[src/rtl/acc_pkg.sv]
`default_nettype none
// ============================================================================
//  Module      : acc_pkg
//  Description : Shared definitions for the ICB accelerator front-end:
//                register offsets inside the 4 KB window, the load-target
//                mode encoding and the front-end FSM state type.
//  Revision    : 1.0  initial release
// ============================================================================
package acc_pkg;

   // Byte offsets inside the accelerator window
   localparam logic [11:0] CTRL_OFS    = 12'h000;
   localparam logic [11:0] MODE_OFS    = 12'h004;
   localparam logic [11:0] DATA_OFS_LO = 12'h008;
   localparam logic [11:0] DATA_OFS_HI = 12'hFFF;

   // Load-target select driven to the core
   typedef enum logic [1:0] {
      MODE_RUN   = 2'd0,
      MODE_IFMAP = 2'd1,
      MODE_LUT   = 2'd2,
      MODE_RSVD  = 2'd3
   } mode_e;

   // Front-end transaction FSM
   typedef enum logic [1:0] {
      S_IDLE    = 2'd0,
      S_RD_WAIT = 2'd1,
      S_RSP     = 2'd2
   } state_e;

endpackage
`default_nettype wire

[src/rtl/icb_addr_decode.sv]
`default_nettype none
// ============================================================================
//  Module      : icb_addr_decode
//  Description : Combinational decode of an ICB byte address into the
//                accelerator register map.
//  Ports       : addr    - ICB command address
//                is_ctrl - CTRL register hit
//                is_mode - MODE register hit
//                is_data - DATA window hit
//                buf_idx - buffer word index (raw offset minus DATA base)
//                err     - address not mapped (includes out-of-window)
//  Revision    : 1.0  initial release
// ============================================================================
module icb_addr_decode
   import acc_pkg::*;
#(
   parameter logic [31:0] BASE_ADDR = 32'h1004_2000,
   parameter int          BUF_AW    = 12
) (
   input  logic [31:0]       addr,
   output logic              is_ctrl,
   output logic              is_mode,
   output logic              is_data,
   output logic [BUF_AW-1:0] buf_idx,
   output logic              err
);

   logic [31:0] offset;
   logic [11:0] ofs12;
   logic        in_win;
   logic [11:0] idx_full;

   // Addresses below the base wrap to a huge offset and fall outside the window
   assign offset   = addr - BASE_ADDR;
   assign in_win   = (offset[31:12] == 20'd0);
   assign ofs12    = offset[11:0];

   assign is_ctrl  = in_win && (ofs12 == CTRL_OFS);
   assign is_mode  = in_win && (ofs12 == MODE_OFS);
   // Upper bound DATA_OFS_HI is the window top, so only the low bound matters
   assign is_data  = in_win && (ofs12 >= DATA_OFS_LO);
   assign err      = !(is_ctrl || is_mode || is_data);

   // Index is the raw byte offset past the DATA base, not word-scaled
   assign idx_full = ofs12 - DATA_OFS_LO;
   assign buf_idx  = BUF_AW'(idx_full);

endmodule
`default_nettype wire

[src/rtl/icb_acc_frontend.sv]
`default_nettype none
// ============================================================================
//  Module      : icb_acc_frontend
//  Description : ICB slave front-end for the convolution/tanh core. Decodes
//                CTRL/MODE registers and a DATA window mapped onto a
//                single-cycle buffer port; one outstanding transaction.
//  Ports       : clk/rst            - clock, async active-high reset
//                icb_cmd_*          - ICB command channel
//                icb_rsp_*          - ICB response channel
//                start_pulse/mode   - core control
//                done_i             - core completion
//                buf_*              - buffer port (read data 1 cycle after buf_re)
//  Revision    : 1.0  initial release
// ============================================================================
module icb_acc_frontend
   import acc_pkg::*;
#(
   parameter logic [31:0] BASE_ADDR = 32'h1004_2000,
   parameter int          BUF_AW    = 12,
   parameter int          DW        = 32
) (
   input  logic              clk,
   input  logic              rst,
   input  logic              icb_cmd_valid,
   output logic              icb_cmd_ready,
   input  logic              icb_cmd_read,
   input  logic [31:0]       icb_cmd_addr,
   input  logic [DW-1:0]     icb_cmd_wdata,
   input  logic [3:0]        icb_cmd_wmask,
   output logic              icb_rsp_valid,
   input  logic              icb_rsp_ready,
   output logic [DW-1:0]     icb_rsp_rdata,
   output logic              icb_rsp_err,
   output logic              start_pulse,
   output logic [1:0]        mode,
   input  logic              done_i,
   output logic              buf_we,
   output logic              buf_re,
   output logic [BUF_AW-1:0] buf_addr,
   output logic [DW-1:0]     buf_wdata,
   output logic [3:0]        buf_wmask,
   input  logic [DW-1:0]     buf_rdata
);

   state_e              state_q, state_d;
   logic                is_ctrl, is_mode, is_data, dec_err;
   logic [BUF_AW-1:0]   buf_idx;
   logic                busy_q, done_sticky_q;
   logic                rd_pass_q;
   logic [DW-1:0]       rdata_q, rdata_d;
   logic                err_d;
   logic                cmd_hs, is_wr, mask_any, start_req, start_go;

   icb_addr_decode #(
      .BASE_ADDR (BASE_ADDR),
      .BUF_AW    (BUF_AW)
   ) u_dec (
      .addr    (icb_cmd_addr),
      .is_ctrl (is_ctrl),
      .is_mode (is_mode),
      .is_data (is_data),
      .buf_idx (buf_idx),
      .err     (dec_err)
   );

   // Ready is forced low while reset is held, even though state is already IDLE
   assign icb_cmd_ready = (state_q == S_IDLE) && !rst;
   assign cmd_hs        = icb_cmd_valid && icb_cmd_ready;
   assign is_wr         = !icb_cmd_read;
   assign mask_any      = |icb_cmd_wmask;
   assign start_req     = cmd_hs && is_wr && is_ctrl && icb_cmd_wmask[0] && icb_cmd_wdata[0];
   assign start_go      = start_req && !busy_q;

   assign icb_rsp_valid = (state_q == S_RSP);
   // First RSP cycle after a buffer read forwards the buffer output directly;
   // it is captured at that edge so later cycles hold the same value.
   assign icb_rsp_rdata = rd_pass_q ? buf_rdata : rdata_q;

   always_comb begin
      err_d = dec_err;
      if (is_wr && is_ctrl && icb_cmd_wmask[0] && icb_cmd_wdata[0] && busy_q) err_d = 1'b1;
      if (is_wr && (is_mode || is_data) && busy_q)                           err_d = 1'b1;
   end

   always_comb begin
      rdata_d = '0;
      if (icb_cmd_read && is_ctrl) rdata_d[1:0] = {done_sticky_q, busy_q};
      if (icb_cmd_read && is_mode) rdata_d[1:0] = mode;
   end

   always_comb begin
      state_d = state_q;
      case (state_q)
         S_IDLE:    if (cmd_hs) state_d = (icb_cmd_read && is_data) ? S_RD_WAIT : S_RSP;
         S_RD_WAIT: state_d = S_RSP;
         S_RSP:     if (icb_rsp_ready) state_d = S_IDLE;
         default:   state_d = S_IDLE;
      endcase
   end

   always_ff @(posedge clk or posedge rst) begin
      if (rst) state_q <= S_IDLE;
      else     state_q <= state_d;
   end

   always_ff @(posedge clk or posedge rst) begin
      if (rst) begin
         start_pulse   <= 1'b0;
         mode          <= 2'd0;
         busy_q        <= 1'b0;
         done_sticky_q <= 1'b0;
         buf_we        <= 1'b0;
         buf_re        <= 1'b0;
         buf_addr      <= '0;
         buf_wdata     <= '0;
         buf_wmask     <= 4'd0;
         icb_rsp_err   <= 1'b0;
         rdata_q       <= '0;
         rd_pass_q     <= 1'b0;
      end else begin
         start_pulse <= start_go;
         buf_we      <= cmd_hs && is_wr && is_data && mask_any;
         buf_re      <= cmd_hs && icb_cmd_read && is_data;
         rd_pass_q   <= (state_q == S_RD_WAIT);

         // A start issued in the same cycle as done_i takes priority
         if (start_go) begin
            busy_q        <= 1'b1;
            done_sticky_q <= 1'b0;
         end else if (done_i) begin
            busy_q        <= 1'b0;
            done_sticky_q <= 1'b1;
         end

         if (cmd_hs && is_data && (icb_cmd_read || mask_any)) buf_addr <= buf_idx;
         if (cmd_hs && is_data && is_wr && mask_any) begin
            buf_wdata <= icb_cmd_wdata;
            buf_wmask <= icb_cmd_wmask;
         end

         if (cmd_hs && is_wr && is_mode && !busy_q && icb_cmd_wmask[0]) mode <= icb_cmd_wdata[1:0];

         if (cmd_hs) begin
            icb_rsp_err <= err_d;
            rdata_q     <= rdata_d;
         end else if (rd_pass_q) begin
            rdata_q     <= buf_rdata;
         end
      end
   end

endmodule
`default_nettype wire

[config.mk]
export PLATFORM = ihp-sg13g2
export DESIGN_NAME = icb_acc_frontend
export DESIGN_NICKNAME = d
export VERILOG_FILES = /design/src/rtl/acc_pkg.sv /design/src/rtl/icb_addr_decode.sv /design/src/rtl/icb_acc_frontend.sv
export SDC_FILE = /design/constraint.sdc
export NUM_CORES = 1
export LEC_CHECK = 0
export ABC_AREA = 1
export BUFFER_PORTS_ARGS = -buffer_cell sg13g2_buf_2
export CORE_MARGIN = 24
export CORE_UTILIZATION = 53
export DETAILED_ROUTE_END_ITERATION = 6
export GPL_TIMING_DRIVEN = 1
export HOLD_SLACK_MARGIN = 0.12
export PLACE_DENSITY_LB_ADDON = 0.12
export REMOVE_ABC_BUFFERS = 1
export SLEW_MARGIN = 20
export SYNTH_ARGS = -nofsm -noshare
export SYNTH_HDL_FRONTEND = slang
export SYNTH_HIERARCHICAL = 1
export SYNTH_SLANG_ARGS = --single-unit
[constraint.sdc]
create_clock -name clk -period 5.8 [get_ports clk]
set_input_delay 0.58 -clock clk [delete_from_list [all_inputs] [get_ports clk]]
set_output_delay 0.58 -clock clk [all_outputs]
set_load 0.005 [all_outputs]
; Yosys cells after proc, flatten, opt, wreduce, memory -nomap -nowiden
; Index checks and enable logic that the tools add are counted.
; W data, S select, Z words.
[word_totals]
regBits = 91
output_inout_bits = 88
elab_cells = 79
[classes]
n_addsub = 2
order_cmp = 1
eq_ne = 5
n_mux = 14
reduce_logical = 44
[ops]
columns = cell, n
row1 = $mux W32, 2
row2 = $sub A32 B29 Y32 const B, 1
row3 = $logic_and A1 B1 Y1, 30
row4 = $logic_not A20 Y1, 1
row5 = $eq A12 B3 Y1 const B, 1
row6 = $ge A12 B4 Y1 const B, 1
row7 = $logic_not A12 Y1, 1
row8 = $sub A12 B4 Y12 const B, 1
row9 = $mux W2, 5
row10 = $mux W1, 6
row11 = $pmux W2 S3, 1
row12 = $logic_not A1 Y1, 4
row13 = $logic_or A1 B1 Y1, 4
row14 = $reduce_or A4 Y1, 1
row15 = $eq A2 B1 Y1 const B, 1
row16 = $eq A2 B2 Y1 const B, 1
row17 = $logic_not A2 Y1, 1
row18 = $ne A2 B1 Y1 const B, 1
row19 = $ne A2 B2 Y1 const B, 1
row20 = $reduce_and A2 Y1, 1
row21 = $reduce_bool A2 Y1, 1

; Logic depth before layout (Yosys ltp)
; Gate-level depths: netlist of the first run.
[depth]
depth_word = 9
depth_mapped = 14
mapped_depth_nobuf = 12

; Hierarchy
; Netlist of the first run, hierarchy kept.
[modules_own_cells]
columns = mod, instances, cells_each, area_per_inst_um2, seq_area_each_um2
row1 = icb_acc_frontend, 1, 391, 7279.3, 4458.0
row2 = icb_addr_decode, 1, 57, 457.2, 0.0

; Worst setup path after synthesis of the first run
; OpenSTA, ideal clock, no wires.
[synth_path]
kind = input-to-reg
from = input port rst
to = register buf_wmask[1]
setup_time_ps = 119
arrival_time_ps = 2751
t_required_ps = 5681
slack_ps = 2930
cell_stages = 10
path_cell_list = inv_1 nand3_1 buf_4 nor2_2 buf_8 nand2_2 buf_4 buf_8 nand2_2 nand2_1
[synth_via]
elab_chain_len = 6
[synth_rtl]
columns = element, line
row1 = "start, declared", icb_acc_frontend.sv:23  ; input logic rst,
row2 = $logic_not A1 Y1 (no line), -
row3 = $logic_and A1 B1 Y1, icb_acc_frontend.sv:67  ; assign icb_cmd_ready = (state_q == S_IDLE) && !rst;
row4 = $logic_and A1 B1 Y1, icb_acc_frontend.sv:68  ; assign cmd_hs = icb_cmd_valid && icb_cmd_ready;
row5 = $logic_and A1 B1 Y1 (3 in series), icb_acc_frontend.sv:136  ; if (cmd_hs && is_data && is_wr && mask_any) begin
row6 = "end signal, assigned", icb_acc_frontend.sv:138  ; buf_wmask <= icb_cmd_wmask;
row7 = "end, declared", icb_acc_frontend.sv:41  ; output logic [3:0] buf_wmask,
; No other way between the ends.
; A chain may end at the register's enable or synchronous reset.

; Worst setup path after layout of the first run
[layout_path]
from = input port icb_cmd_addr[25]
to = register buf_wdata[31]
[layout_via]
elab_chain_len = 6
[layout_rtl]
columns = element, line
row1 = "start, declared", icb_acc_frontend.sv:27  ; input logic [31:0] icb_cmd_addr,
row2 = $sub A32 B29 Y32, icb_addr_decode.sv:34  ; assign offset = addr - BASE_ADDR;
row3 = $logic_not A20 Y1, icb_addr_decode.sv:35  ; assign in_win = (offset[31:12] == 20'd0);
row4 = $logic_and A1 B1 Y1, icb_addr_decode.sv:41  ; assign is_data = in_win && (ofs12 >= DATA_OFS_LO);
row5 = named net is_data, icb_acc_frontend.sv:46  ; logic is_ctrl, is_mode, is_data, dec_err;
row6 = $logic_and A1 B1 Y1 (3 in series), icb_acc_frontend.sv:136
row7 = "end signal, assigned", icb_acc_frontend.sv:137  ; buf_wdata <= icb_cmd_wdata;
row8 = "end, declared", icb_acc_frontend.sv:40  ; output logic [DW-1:0] buf_wdata,
; The timed path passes the listed nets, and every way through them passes these cells.

==> results, run 1 <==
- The number of post-CTS setup repair buffers is 0.
- The final hold violation count is 0.
- Routed signal wires occupy layers up through Metal5.
- In this run the count of I/O pins placed on the die edge is slightly below 200.
- For the worst-skew pair, the clock arrives at the later sink with an insertion delay of 0.33 ns.
- Headroom to the max-slew limit came out at ~89%.
- For this run, the total global-route usage over all layers was measured as 8.60%.
- The post-detailed-route wirelength per cell is 27.2 microns.
- Clock-pin slew was measured on the worst setup and hold paths at 0.03 ns.
- 0 antenna diodes ended up in the layout.
- Dividing total power by cell area gives a power density of 128 nW/um^2.
- The checks that failed: max-fanout violations.
- The classification of the worst setup path is input port to flop.
- After detailed placement, the total cell area comes to around 9500 sq um.
- The Metal3 routed wirelength is 8.46 mm.
- The final core utilization is between 70% and 80%.
- The clock tree from TritonCTS is done.
- The initial utilization of the core area, before any placement, comes to 54.8%.
- For this run, the number of Yosys warnings is 4.
- The average instance in the mapped netlist occupies 17.3 sq um.
- The post-detailed-route count of antenna-violating nets is 0.
- The total of fill cells in the finished design is 700.
- The total global routing overflow is 0.
- The fmax is 490 MHz.
- The height of the die is roughly 170 microns.
- The number of max-fanout violations in the final report was 1.
- After detailed routing, the number of vias per cell comes to 5.39.
- The area of the placeable core is 14100 sq um.
- Setup repair after global routing left no endpoint under its margin.
- Among all flip-flop cells after synthesis, the most frequent one is dfrbpq_1.
- The flip-flop and latch count after synthesis is between 90 and 100.
- After routing the design area is roughly 9900 sq um.
- The cell count after synthesis is ~450.
- The cell accounting for the most synthesized area is dfrbpq_1.
- The multi-input logic area is ~2900 sq um.
- The count of cells resized by post-cts repair is 0.
- The pin count of the biggest net entering global routing is 17.
- For the finished layout, the period the worst path requires is 2.04 ns.
- The clock tree root buffer cell is buf_4.
- The leakage power total is approximately 320 nW.
- The final sum of negative setup slack is 0 ns.
- The via count is between 3000 and 4000.
- Measured along the x axis, the die boundary spans around 170 microns.
- The run finished, with violations left.
- The total of max-cap violations is 0.
- After legalization and detailed placement, the total HPWL measured between 15 and 20 mm.
- Across the routed clock network, the largest skew measured is 0.00249 ns.
- The share of the clock period used by the worst path after layout is about a third.
- The routed design has between 15 and 20 mm of wire.
- In this run, CTS created clock tree buffers numbering 17.
- CTS built an H-tree with a depth of 4.
- The startpoint class of the critical path is an input port.
- The congestion estimate from routability-driven global placement came to between 0.6 and 0.7.
- The register-to-register setup slack is around 4.2 ns.
- The routed length on Metal2 is 9.53 mm.
- Setup violations remaining at the end of the flow were counted as 0.
- The count of port buffers added during placement is between 150 and 200.
- The clock net in this run drives a total of 91 sinks.
- The DRC violations left is 0.
- The actual slew at the worst max-slew pin is between 0.2 and 0.3 ns.
- The number of max-slew violations in the final report is 0.
- The critical path arrival is between 2 and 2.5 ns.
- The element type at the critical path end is a flop.
- The maximum fanout encountered on the critical timing path is 8.
- The min-delay analysis places its worst path in the category flop to flop.
- The design received a total of 0 well taps at floorplan.
- The first routing iteration left 142 violations.
- The area enclosed by the die boundary is about 29000 sq um.
- Synthesis instantiated 23 different standard cells from the library.
- Data on the critical path is required at its endpoint by ~6 ns.
- The area growth from synthesis to final layout is 28.3%.
- Ranked by instance count, the synthesized netlist is headed by 117 x nand2_1, 91 x dfrbpq_1, 54 x nand3_1, 32 x mux2_1, 30 x and2_1.
- At the end of the flow, the number of nets in the layout was slightly below 800.
- The share of the synthesized area in the top cell type is between 50% and 60%.
- The first detailed-routing pass took 7 iterations.
- Detailed routing placed a total of 456 microns of wire on Metal4.
- The via count of the first global-routing pass is 3921.
- By area the synthesized netlist is led by dfrbpq_1 58%, nand2_1 11%, mux2_1 7.5%.
- The row count is 31.
- The global-route wire length before repair is 27.2 mm.
- The area of the mapped netlist is 7740 sq um.
- The number of antenna violations at the first check in global routing is 0.
- The worst IR drop on VDD is about 1.6 mV.
- The clock passes through at most 2 buffers.
- The total of hold buffers inserted after clock tree synthesis is 0.
- The part of the Yosys area used for sequential elements is 57.6%.
- The worst-case hold slack is between 0.2 and 0.3 ns.
- nand2_1 is the most common cell in the netlist.
- The sequential cells in the finished layout cover a total of between 4000 and 5000 sq um.
- The fraction of final layout cells sized beyond drive strength 1 is around 33%.
==> worst max-delay path, stage by stage <==
cell and delay, ns:
buf_2 0.06, nor2_1 0.07, nand2_1 0.06, nor2_1 0.07, nand3_1 0.15, nor2b_1 0.15
nand2_1 0.12, nor2_2 0.13, buf_1 0.17, buf_1 0.18, buf_1 0.18, buf_1 0.18
nand3_1 0.10, nand2_1 0.06
==> report_power, final <==
| part | total (mW) | switching (mW) | internal, mW |
|---|---|---|---|
| registers | 0.851 | 0.00123 | 0.850 |
| logic | 0.0606 | 0.0317 | 0.0289 |
| clock network | 0.363 | 0.152 | 0.210 |
==> layout by cell type (no fill, tap or decap), types with 2 or more instances in the layout <==
master,count
and2_1,30
nand4_1,2
nand2b_1,3
nor2b_1,5
buf_8,16
nand2_1,117
nor2_2,4
dfrbpq_1,91
mux2_1,32
nor3_1,6
nand2_2,10
a22oi_1,2
inv_1,30
xnor2_1,4
a21oi_1,7
buf_2,193
nor2_1,25
nand3_1,54
o21ai_1,2
buf_1,42
==> metrics by stage <==
step                      power (mW)  setup slack [ns]  cells
after CTS                       1.28              3.73    678
after detailed placement       0.921              3.44    656
after global placement         0.919              3.56    656
after global routing            1.31              3.52    678
final                           1.27              3.76    678
after floorplan                0.883              1.33    421
==> kinds of logic (layout without fill, tap and decap cells) <==
family	count (synthesis)	count (layout)	share of synthesized area, %
compound gates	11	11	1.34
xor+xnor	4	4	0.750
simple gates	258	258	27.4
mux	32	32	7.50
flops	91	91	57.6
buf+inv	52	282	5.42
==> layer usage <==
metal | global-route usage (%) | up-vias
Metal5 | 0 | -
Metal4 | 0.236 | 2
Metal3 | 14.2 | 85
Metal2 | 20.7 | 1603
Metal1 | - | 1967
==> final timing paths <==
path | from | to | depth (start not counted)
max | icb_cmd_addr[25] | buf_wdata[31]$_DFFE_PP0P_ | 14
min | buf_wmask[0]$_DFFE_PP0P_ | buf_wmask[0]$_DFFE_PP0P_ | 2
max reg2reg | state_q[1]$_DFFE_PP0P_ | buf_wdata[31]$_DFFE_PP0P_ | 9
min reg2reg | buf_wmask[0]$_DFFE_PP0P_ | buf_wmask[0]$_DFFE_PP0P_ | 2
max in group asynchronous | rst | buf_wdata[29]$_DFFE_PP0P_ | 6
min in group asynchronous | rst | buf_addr[10]$_DFFE_PP0P_ | 2
==> cell type report <==
type	instances	share of cell area, %
clock buffers	17	3.95
clock inverters	5	0.274
inverters	25	1.37
multi-input cells	305	28.8
flip-flops and latches	91	44.9
repair buffers	235	20.7
==> registers in the layout, indices dropped and copies added, names as in the netlist, 2 cells and up <==
name       cells
rdata_q       32
buf_wmask      4
buf_wdata     32
buf_addr      12
mode           2
state_q        2
No activity file was read; power rests on OpenSTA's default activity.
==> run 2: changes to the inputs <==
--- a/config.mk
+++ b/config.mk
@@ -5,10 +5,10 @@
 export SDC_FILE = /design/constraint.sdc
 export NUM_CORES = 1
 export LEC_CHECK = 0
-export ABC_AREA = 1
+export ABC_AREA = 0
 export BUFFER_PORTS_ARGS = -buffer_cell sg13g2_buf_2
 export CORE_MARGIN = 24
-export CORE_UTILIZATION = 53
+export CORE_UTILIZATION = 48
 export DETAILED_ROUTE_END_ITERATION = 6
 export GPL_TIMING_DRIVEN = 1
 export HOLD_SLACK_MARGIN = 0.12
==> constraint.sdc (replaced) <==
create_clock -name clk -period 2 [get_ports clk]
set_input_delay 0.2 -clock clk [delete_from_list [all_inputs] [get_ports clk]]
set_output_delay 0.2 -clock clk [all_outputs]
set_load 0.005 [all_outputs]
==> results, run 2 <==
- The last weighted congestion value of the routability-driven placer is approximately 0.58.
- The total global routing overflow is 0.
- The worst path meets setup with between 0.3 and 0.4 ns of slack.
- The number of antenna violations at the first check in global routing is 0.
- The height of the die is 170 microns.
- The non-filler instance count after layout is about 570.
- The number of max-slew violations in the final report is 0.
- The final sum of negative setup slack is 0 ns.
- The startpoint of the lowest-slack hold path is icb_cmd_addr[6].
- Across the placement rows, the number of tap cells is 0.
- The worst register-to-register path has a setup slack of between 0.4 and 0.5 ns.
- 0 antenna diodes ended up in the layout.
- The endpoint identified for the worst register-to-register timing path is start_pulse$_DFF_PP0_.
- Total power for the finished layout comes to about 3.7 mW.
- The flip-flop and latch count after synthesis is 91.
- The endpoint required time on the critical path is roughly 2.2 ns.
- Clock tree synthesis inserted a total of 17 buffers.
- The number of cells traversed by the worst hold path is 3.
- The element type at the critical path end is a flop.
- On the final layout, the worst clock skew is around 0.0027 ns.
- The worst-case IR drop observed on VDD is around 7.4 mV.
- The mapped netlist covers roughly 7000 sq um.
- Post-CTS repair changed the size of 0 cells.
- The number of post-CTS setup repair buffers is 0.
- slightly below 200 I/O pins were placed.
- The total of fill cells in the finished design is around 630.
- The top cell type by area accounts for between 60% and 70% of the synthesized area.
- The tree is rooted in a buf_4.
- The global-route wire length before repair is 26.1 mm.
- The final hold violation count came to 0.
- Once placement completed, the tool counted placed cells totaling a little over 500.
- The classification of the worst setup path is input port to flop.
- The core region is between 10000 and 15000 sq um.
- In this run, distinct cell masters in the synthesized netlist total 26.
- The initial core utilization is about half.
- Along the worst path, the maximum fanout reaches 8.
- The prevailing post-synth register cell is dfrbpq_1.
- Dividing total power by cell area gives a power density of 365 nW/um^2.
- The clock passes through at most 2 buffers.
- The number of optimization iterations in the first detailed-route pass is 5.
- The worst register-to-register path begins at state_q[1]$_DFFE_PP0P_.
- The via count is 3096.
- The area used by sequential logic in the layout is around 4500 sq um.
- The number of levels in the clock H-tree is 4.
- The post-detailed-route wirelength per cell is between 30 and 40 microns.
- dfrbpq_1 is the most common cell in the netlist.
- The part of the Yosys area used for sequential elements is between 60% and 70%.
- The most frequent standard cell in the layout excluding fill and tap cells is buf_2.
- Each instance of the synthesized netlist takes up on average approximately 24 sq um.
- The number of max-fanout violations in the final report is 1.
- At the end of the flow, the number of nets in the layout was 675.
- Clock latency on the worst-skew pair, taken at its later pin, is ~0.33 ns.
- The number of cells on the worst reg-to-reg path is 5.
- Across the run, the number of max-cap violations was 0.
- The share of the clock period used by the worst path after layout is between 80 and 90%.
- The multi-input logic area is roughly 2500 sq um.
- CTS saw between 90 and 100 sinks.
- The area growth from synthesis to final layout is 41.1%.
- The clock transition at the registers of the reported paths is around 0.03 ns.
- The count of warnings emitted by yosys is 4.
- The die is between 150 and 200 microns wide.
- The wire-length estimate of the detail-placed layout is about 14 mm.
- The cell accounting for the most synthesized area is dfrbpq_1.
- The worst-case setup slack after placement is slightly below 0.06 ns.
- The leakage power total is about 340 nW.
- Buffers placed on the I/O ports in this run total around 190.
- The post-layout instance area is just over 10000 sq um.
- After detailed routing, the number of remaining DRC violations is 0.
- The number of violations reported at the end of detailed-routing iteration 0 is approximately 120.
- TritonCTS built the clock tree.
- The post-route netlist has 39.0% of its cells at a drive strength greater than 1.
- The die covers 29000 sq um.
- The fmax is 615 MHz.
- The overall fraction of global-route tracks in use is approximately 8.3%.
- The class of the worst hold path is input port to flop.
- The pin count of the biggest net entering global routing is 17.
- Setup repair after global routing left no endpoint under its margin.
- For this block, the routed nets add up to 17.9 mm of wire.
- The largest registers in the layout are buf_wdata x32, rdata_q x32, buf_addr x12.
- The count of nets left with antenna violations once routing finished came out at 0.
- The startpoint class of the critical path is an input port.
- Using the TritonRoute via totals, the vias-per-cell ratio works out to between 5 and 6.
- The via count of the first global-routing pass is around 3400.
- Ranked by total cell area, the synthesized netlist is headed by dfrbpq_1 62%, mux2_1 21%, and2_1 3.8%.
- By count the netlist is led by 91 x dfrbpq_1, 82 x mux2_1, 30 x and2_1, 11 x buf_1, 11 x nand2b_1.
- The final-report setup violation count is 0.
- The final critical path time including I/O delays and setup is approximately 1.6 ns.
- Synthesis handed over a netlist of around 300 instances.
- The path with the worst hold slack has its endpoint at buf_addr[6]$_DFFE_PP0P_.
- The total placed instance area is 9020 sq um.
- In the layout the commonest cells are 197 x buf_2, 91 x dfrbpq_1, 82 x mux2_1.
- The worst pin sits at a relative slew slack of roughly nine tenths.
- The actual slew at the worst max-slew pin is about 0.28 ns.
- The flow ran to the end, but the final reports show violations.
- STA puts the critical path data arrival time at 1.84 ns.
- The initialized floorplan defines 31 standard-cell rows.
- The final reports fail on max-fanout violations.
-- run 2: cell count changes after synthesis, sizes merged, moves of 2 or more --
cell,before,now
a21oi,7,2
and4,0,2
buf,27,16
inv,25,6
mux2,32,82
nand2,127,8
nand2b,3,11
nand3,54,2
nor2,29,8
nor4,1,9
o21ai,2,6
or2,0,2
xor2,0,3
-- run 2: kinds of logic (layout without fill, tap and decap cells) --
kind of cell | count (synthesis) | count (layout) | share of synthesized area, %
buf+inv | 22 | 297 | 3.01
mux | 82 | 82 | 20.7
flops | 91 | 91 | 62.0
compound gates | 10 | 10 | 1.31
simple gates | 86 | 86 | 11.7
xor+xnor | 6 | 6 | 1.21
-- run 2: routing by layer --
| layer | routed length, microns | GRT usage (%) | part of all wire, % | up-vias |
|---|---|---|---|---|
| Metal1 | - | - | - | 1648 |
| Metal3 | 7800 | 12.9 | 44 | 46 |
| Metal2 | 9810 | 21.4 | 55 | 1402 |
| Metal4 | 260 | 0 | 1.5 | 0 |
| Metal5 | 0 | 0 | 0 | - |
-- run 2: worst max path at each step --
| stage | start | to | slack [ns] | depth (start not counted) |
|---|---|---|---|---|
| after floorplan | icb_cmd_addr[12] | buf_wdata[0]$_DFFE_PP0P_ | -0.52 | 7 |
| after global placement | icb_cmd_addr[12] | buf_wdata[31]$_DFFE_PP0P_ | 0.12 | 10 |
| after detailed placement | icb_cmd_addr[12] | buf_wdata[17]$_DFFE_PP0P_ | 0.06 | 10 |
| after CTS | icb_cmd_addr[12] | buf_wdata[5]$_DFFE_PP0P_ | 0.40 | 10 |
| after global routing | icb_cmd_addr[12] | buf_wdata[22]$_DFFE_PP0P_ | 0.24 | 10 |
| final | icb_cmd_addr[12] | buf_wdata[5]$_DFFE_PP0P_ | 0.37 | 10 |
-- run 2: area by class of cell --
cell class / instances / area share, %
multi-input cells: 184 / 24.8
flip-flops and latches: 91 / 44.0
clock buffers: 17 / 3.87
repair buffers: 269 / 26.8
clock inverters: 5 / 0.268
inverters: 6 / 0.322
-- run 2: repair_timing --
action,4_1_cts,5_1_grt
endpoints found under the hold margin,49,0
hold buffers,43,0
endpoints found under the setup margin,0,0
-- run 2: through the flow --
stage	hold WS (ns)	util, %
final	0.141	71.0
after detailed placement	0.282	63.1
after global routing	0.121	71.0
after global placement	0.275	63.1
after floorplan	0.262	-
after CTS	0.124	71.0
-- run 2: report_power, final --
group          switching (mW)  internal [mW]  total (mW)
Clock                   0.437          0.610        1.05
Combinational          0.0810          0.117       0.198
Sequential            0.00217           2.46        2.46
-- run 2: critical path, stage by stage --
cell and delay (ns):
buf_2 0.06, or2_1 0.11, nor4_1 0.21, nand4_1 0.20, nor2_1 0.17, inv_1 0.10
nor4_2 0.20, buf_1 0.21, buf_2 0.19, mux2_1 0.18
==> run 3: changes to the inputs <==
==> constraint.sdc (replaced) <==
create_clock -name clk -period 1.5 [get_ports clk]
set_input_delay 0.15 -clock clk [delete_from_list [all_inputs] [get_ports clk]]
set_output_delay 0.15 -clock clk [all_outputs]
set_load 0.005 [all_outputs]
==> results, run 3 (same netlist as run 2, synthesis figures left out) <==
- In this run the remaining antenna-violating nets after routing total 0.
- The worst path uses between 90% and 100% of the clock period.
- The element type at the critical path end is a flop.
- The die is 170 microns wide.
- Global routing consumed, over all layers together, 8.89% of the routing resources.
- The number of max-slew violations in the final report is 0.
- The clock tree synthesis step divided the H-tree into 4 levels.
- The area of the placeable core is 14300 sq um.
- The number of antenna cells inserted is 0.
- The floorplan step set the die height to around 170 microns.
- Once placement finished, the instance area stood at 9240 sq um.
- Counting every sink on the clock net gives 91.
- After detailed routing, the average wire length per cell comes to 30.3 microns.
- In this run the tightest slew margin relative to its limit is around nine tenths.
- Global routing finished with a remaining overflow of 0.
- The non-filler instance count after layout is between 600 and 700.
- Using the TritonRoute via totals, the vias-per-cell ratio works out to 5.18.
- The clock tree root buffer cell is buf_4.
- The total of max-cap violations is 0.
- STA puts the critical path data required time at between 1.5 and 2 ns.
- The number of top-level design ports is 194.
- The via count of the first global-routing pass is 3700.
- The area growth from synthesis to final layout is 55.3%.
- In the detailed route, the total length drawn on Metal3 is approximately 8 mm.
- The number of buffers created by CTS is 17.
- The classification of the worst setup path is input port to flop.
- The leakage power total is around 300 nW.
- The detailed router finished its first iteration with ~180 violations.
- The number of antenna violations at the first check in global routing is 0.
- The number of optimization iterations in the first detailed-route pass is 4.
- Including well taps, the total number of placed cells is between 500 and 600.
- The tightest min-delay check is of the input port to flop type.
- The pin count of the biggest net entering global routing is 17.
- STA classifies the critical path startpoint as an input port.
- After routing, the total negative slack on setup checks comes to 0 ns.
- The clock reaches the later pin of the worst-skew pair after between 0.3 and 0.4 ns.
- The final layout contains routed wiring with a total length of around 19 mm.
- In the layout the commonest cells are 196 x buf_2, 91 x dfrbpq_1, 90 x dlygate4sd3_1.
- The last weighted congestion value of the routability-driven placer is 0.580.
- After clock tree synthesis, the clock-pin slew on the worst setup and hold paths is 0.03 ns.
- The number of tap cells inserted is 0.
- The detailed placement HPWL is approximately 14 mm.
- The fmax is 697 MHz.
- After the last flow step, the layout net total stands at about 740.
- The actual slew at the worst max-slew pin is ~0.24 ns.
- VDD sags by at most slightly below 5 mV.
- The via count is ~3300.
- In this run the core area contains 31 standard-cell rows.
- Once the floorplan was initialized, standard cells occupied 50.3% of the core.
- After detailed routing, the Metal4 layer carries ~150 microns of wire.
- The routed design could run at a clock period as short as 1.44 ns.
- The final reports fail on max-fanout violations.
- The final hold violation count is 0.
- The post-route netlist has a little under two fifths of its cells at a drive strength greater than 1.
- The number of cells traversed by the worst hold path is 4.
- The finished cells cover between 10000 and 15000 sq um.
- For the worst setup path, the data arrival time is 1.65 ns.
- The floorplan step defined a die boundary enclosing approximately 29000 sq um.
- The number of cells on the worst reg-to-reg path is 5.
- The clock tree from TritonCTS is done.
- Setup violations remaining at the end of the flow were counted as 0.
- For the final database, setup skew stands at approximately 0.0037 ns.
- For this run, design rule violations remaining after detail routing come to 0.
- The largest registers in the layout are buf_wdata x32, rdata_q x32, buf_addr x12.
- The number of buffers on the longest clock path is 2.
- At the end of the flow the core is filled with cells to 78.1%.
- The library cell used most frequently in the layout, excluding fill and tap cells, is buf_2.
- The flow ran to the end, but the final reports show violations.
- For this design the ratio of total power to cell area is between 400 and 500 nW/um^2.
- The count of port buffers added during placement is 193.
- The number of max-fanout violations in the final report is 1.
- The routed length on Metal2 is between 10 and 15 mm.
- The global-route wire length before repair is ~28 mm.
- Along the worst path, the maximum fanout reaches 4.
run 3: cell types whose count changed in the layout (fill, tap and decap cells not counted):
| cell | before | now |
|---|---|---|
| dlygate4sd3_1 | 43 | 90 |
| buf_1 | 28 | 37 |
| buf_8 | 17 | 23 |
| buf_4 | 1 | 3 |
| nor4_1 | 7 | 5 |
| nor4_2 | 2 | 4 |
| buf_2 | 197 | 196 |
| nor2_1 | 8 | 7 |
| nor2_2 | 0 | 1 |
run 3: cell type report:
class,count,area [sq um]
flip-flops and latches,91,4460
repair buffers,332,3710
clock buffers,17,392
inverters,6,32.7
clock inverters,5,27.2
fillers,531,3130
multi-input cells,184,2540
run 3: repair_timing:
item                                   CTS  global route
endpoints found under the hold margin   87             1
resized for setup                        0             3
hold buffers                            89             1
setup buffers                            0             1
setup endpoints to repair                0             7
run 3: worst paths after layout:
| path | startpoint | endpoint | slack (ns) |
|---|---|---|---|
| max | icb_cmd_addr[10] | done_sticky_q$_DFFE_PP0P_ | 0.06 |
| min | buf_rdata[1] | rdata_q[1]$_DFF_PP0_ | 0.14 |
| max reg2reg | state_q[1]$_DFFE_PP0P_ | done_sticky_q$_DFFE_PP0P_ | 0.20 |
| min reg2reg | state_q[1]$_DFFE_PP0P_ | rd_pass_q$_DFF_PP0_ | 0.29 |
| max in group asynchronous | rst | rdata_q[31]$_DFF_PP0_ | 0.84 |
| min in group asynchronous | rst | rd_pass_q$_DFF_PP0_ | 0.23 |
run 3: per-layer routing:
| metal | track usage, % | part of all wire [%] |
|---|---|---|
| Metal4 | 0 | 0.78 |
| Metal5 | 0 | 0 |
| Metal3 | 13.2 | 42 |
| Metal2 | 23.6 | 58 |
run 3: stage by stage:
stage               setup WS, ns  power, mW  hold slack, ns
CTS                       0.0297       5.05           0.120
detailed placement        -0.200       3.51           0.278
global route            -0.00164       5.16           0.123
finish                    0.0648       5.03           0.135
global placement          -0.111       3.50           0.275
floorplan                 -0.969       3.38           0.227
run 3: power by group:
part	internal, mW	switching (mW)	total (mW)
combinational	0.229	0.122	0.351
clock	0.813	0.588	1.40
sequential	3.27	0.00248	3.28
run 3: critical path, cell delays in order:
cell and delay [ns]:
dlygate4sd3_1 0.37, buf_2 0.10, or3_1 0.18, nor3_2 0.14
nand2_1 0.10, nor4_2 0.14, nor2_1 0.08, dlygate4sd3_1 0.39
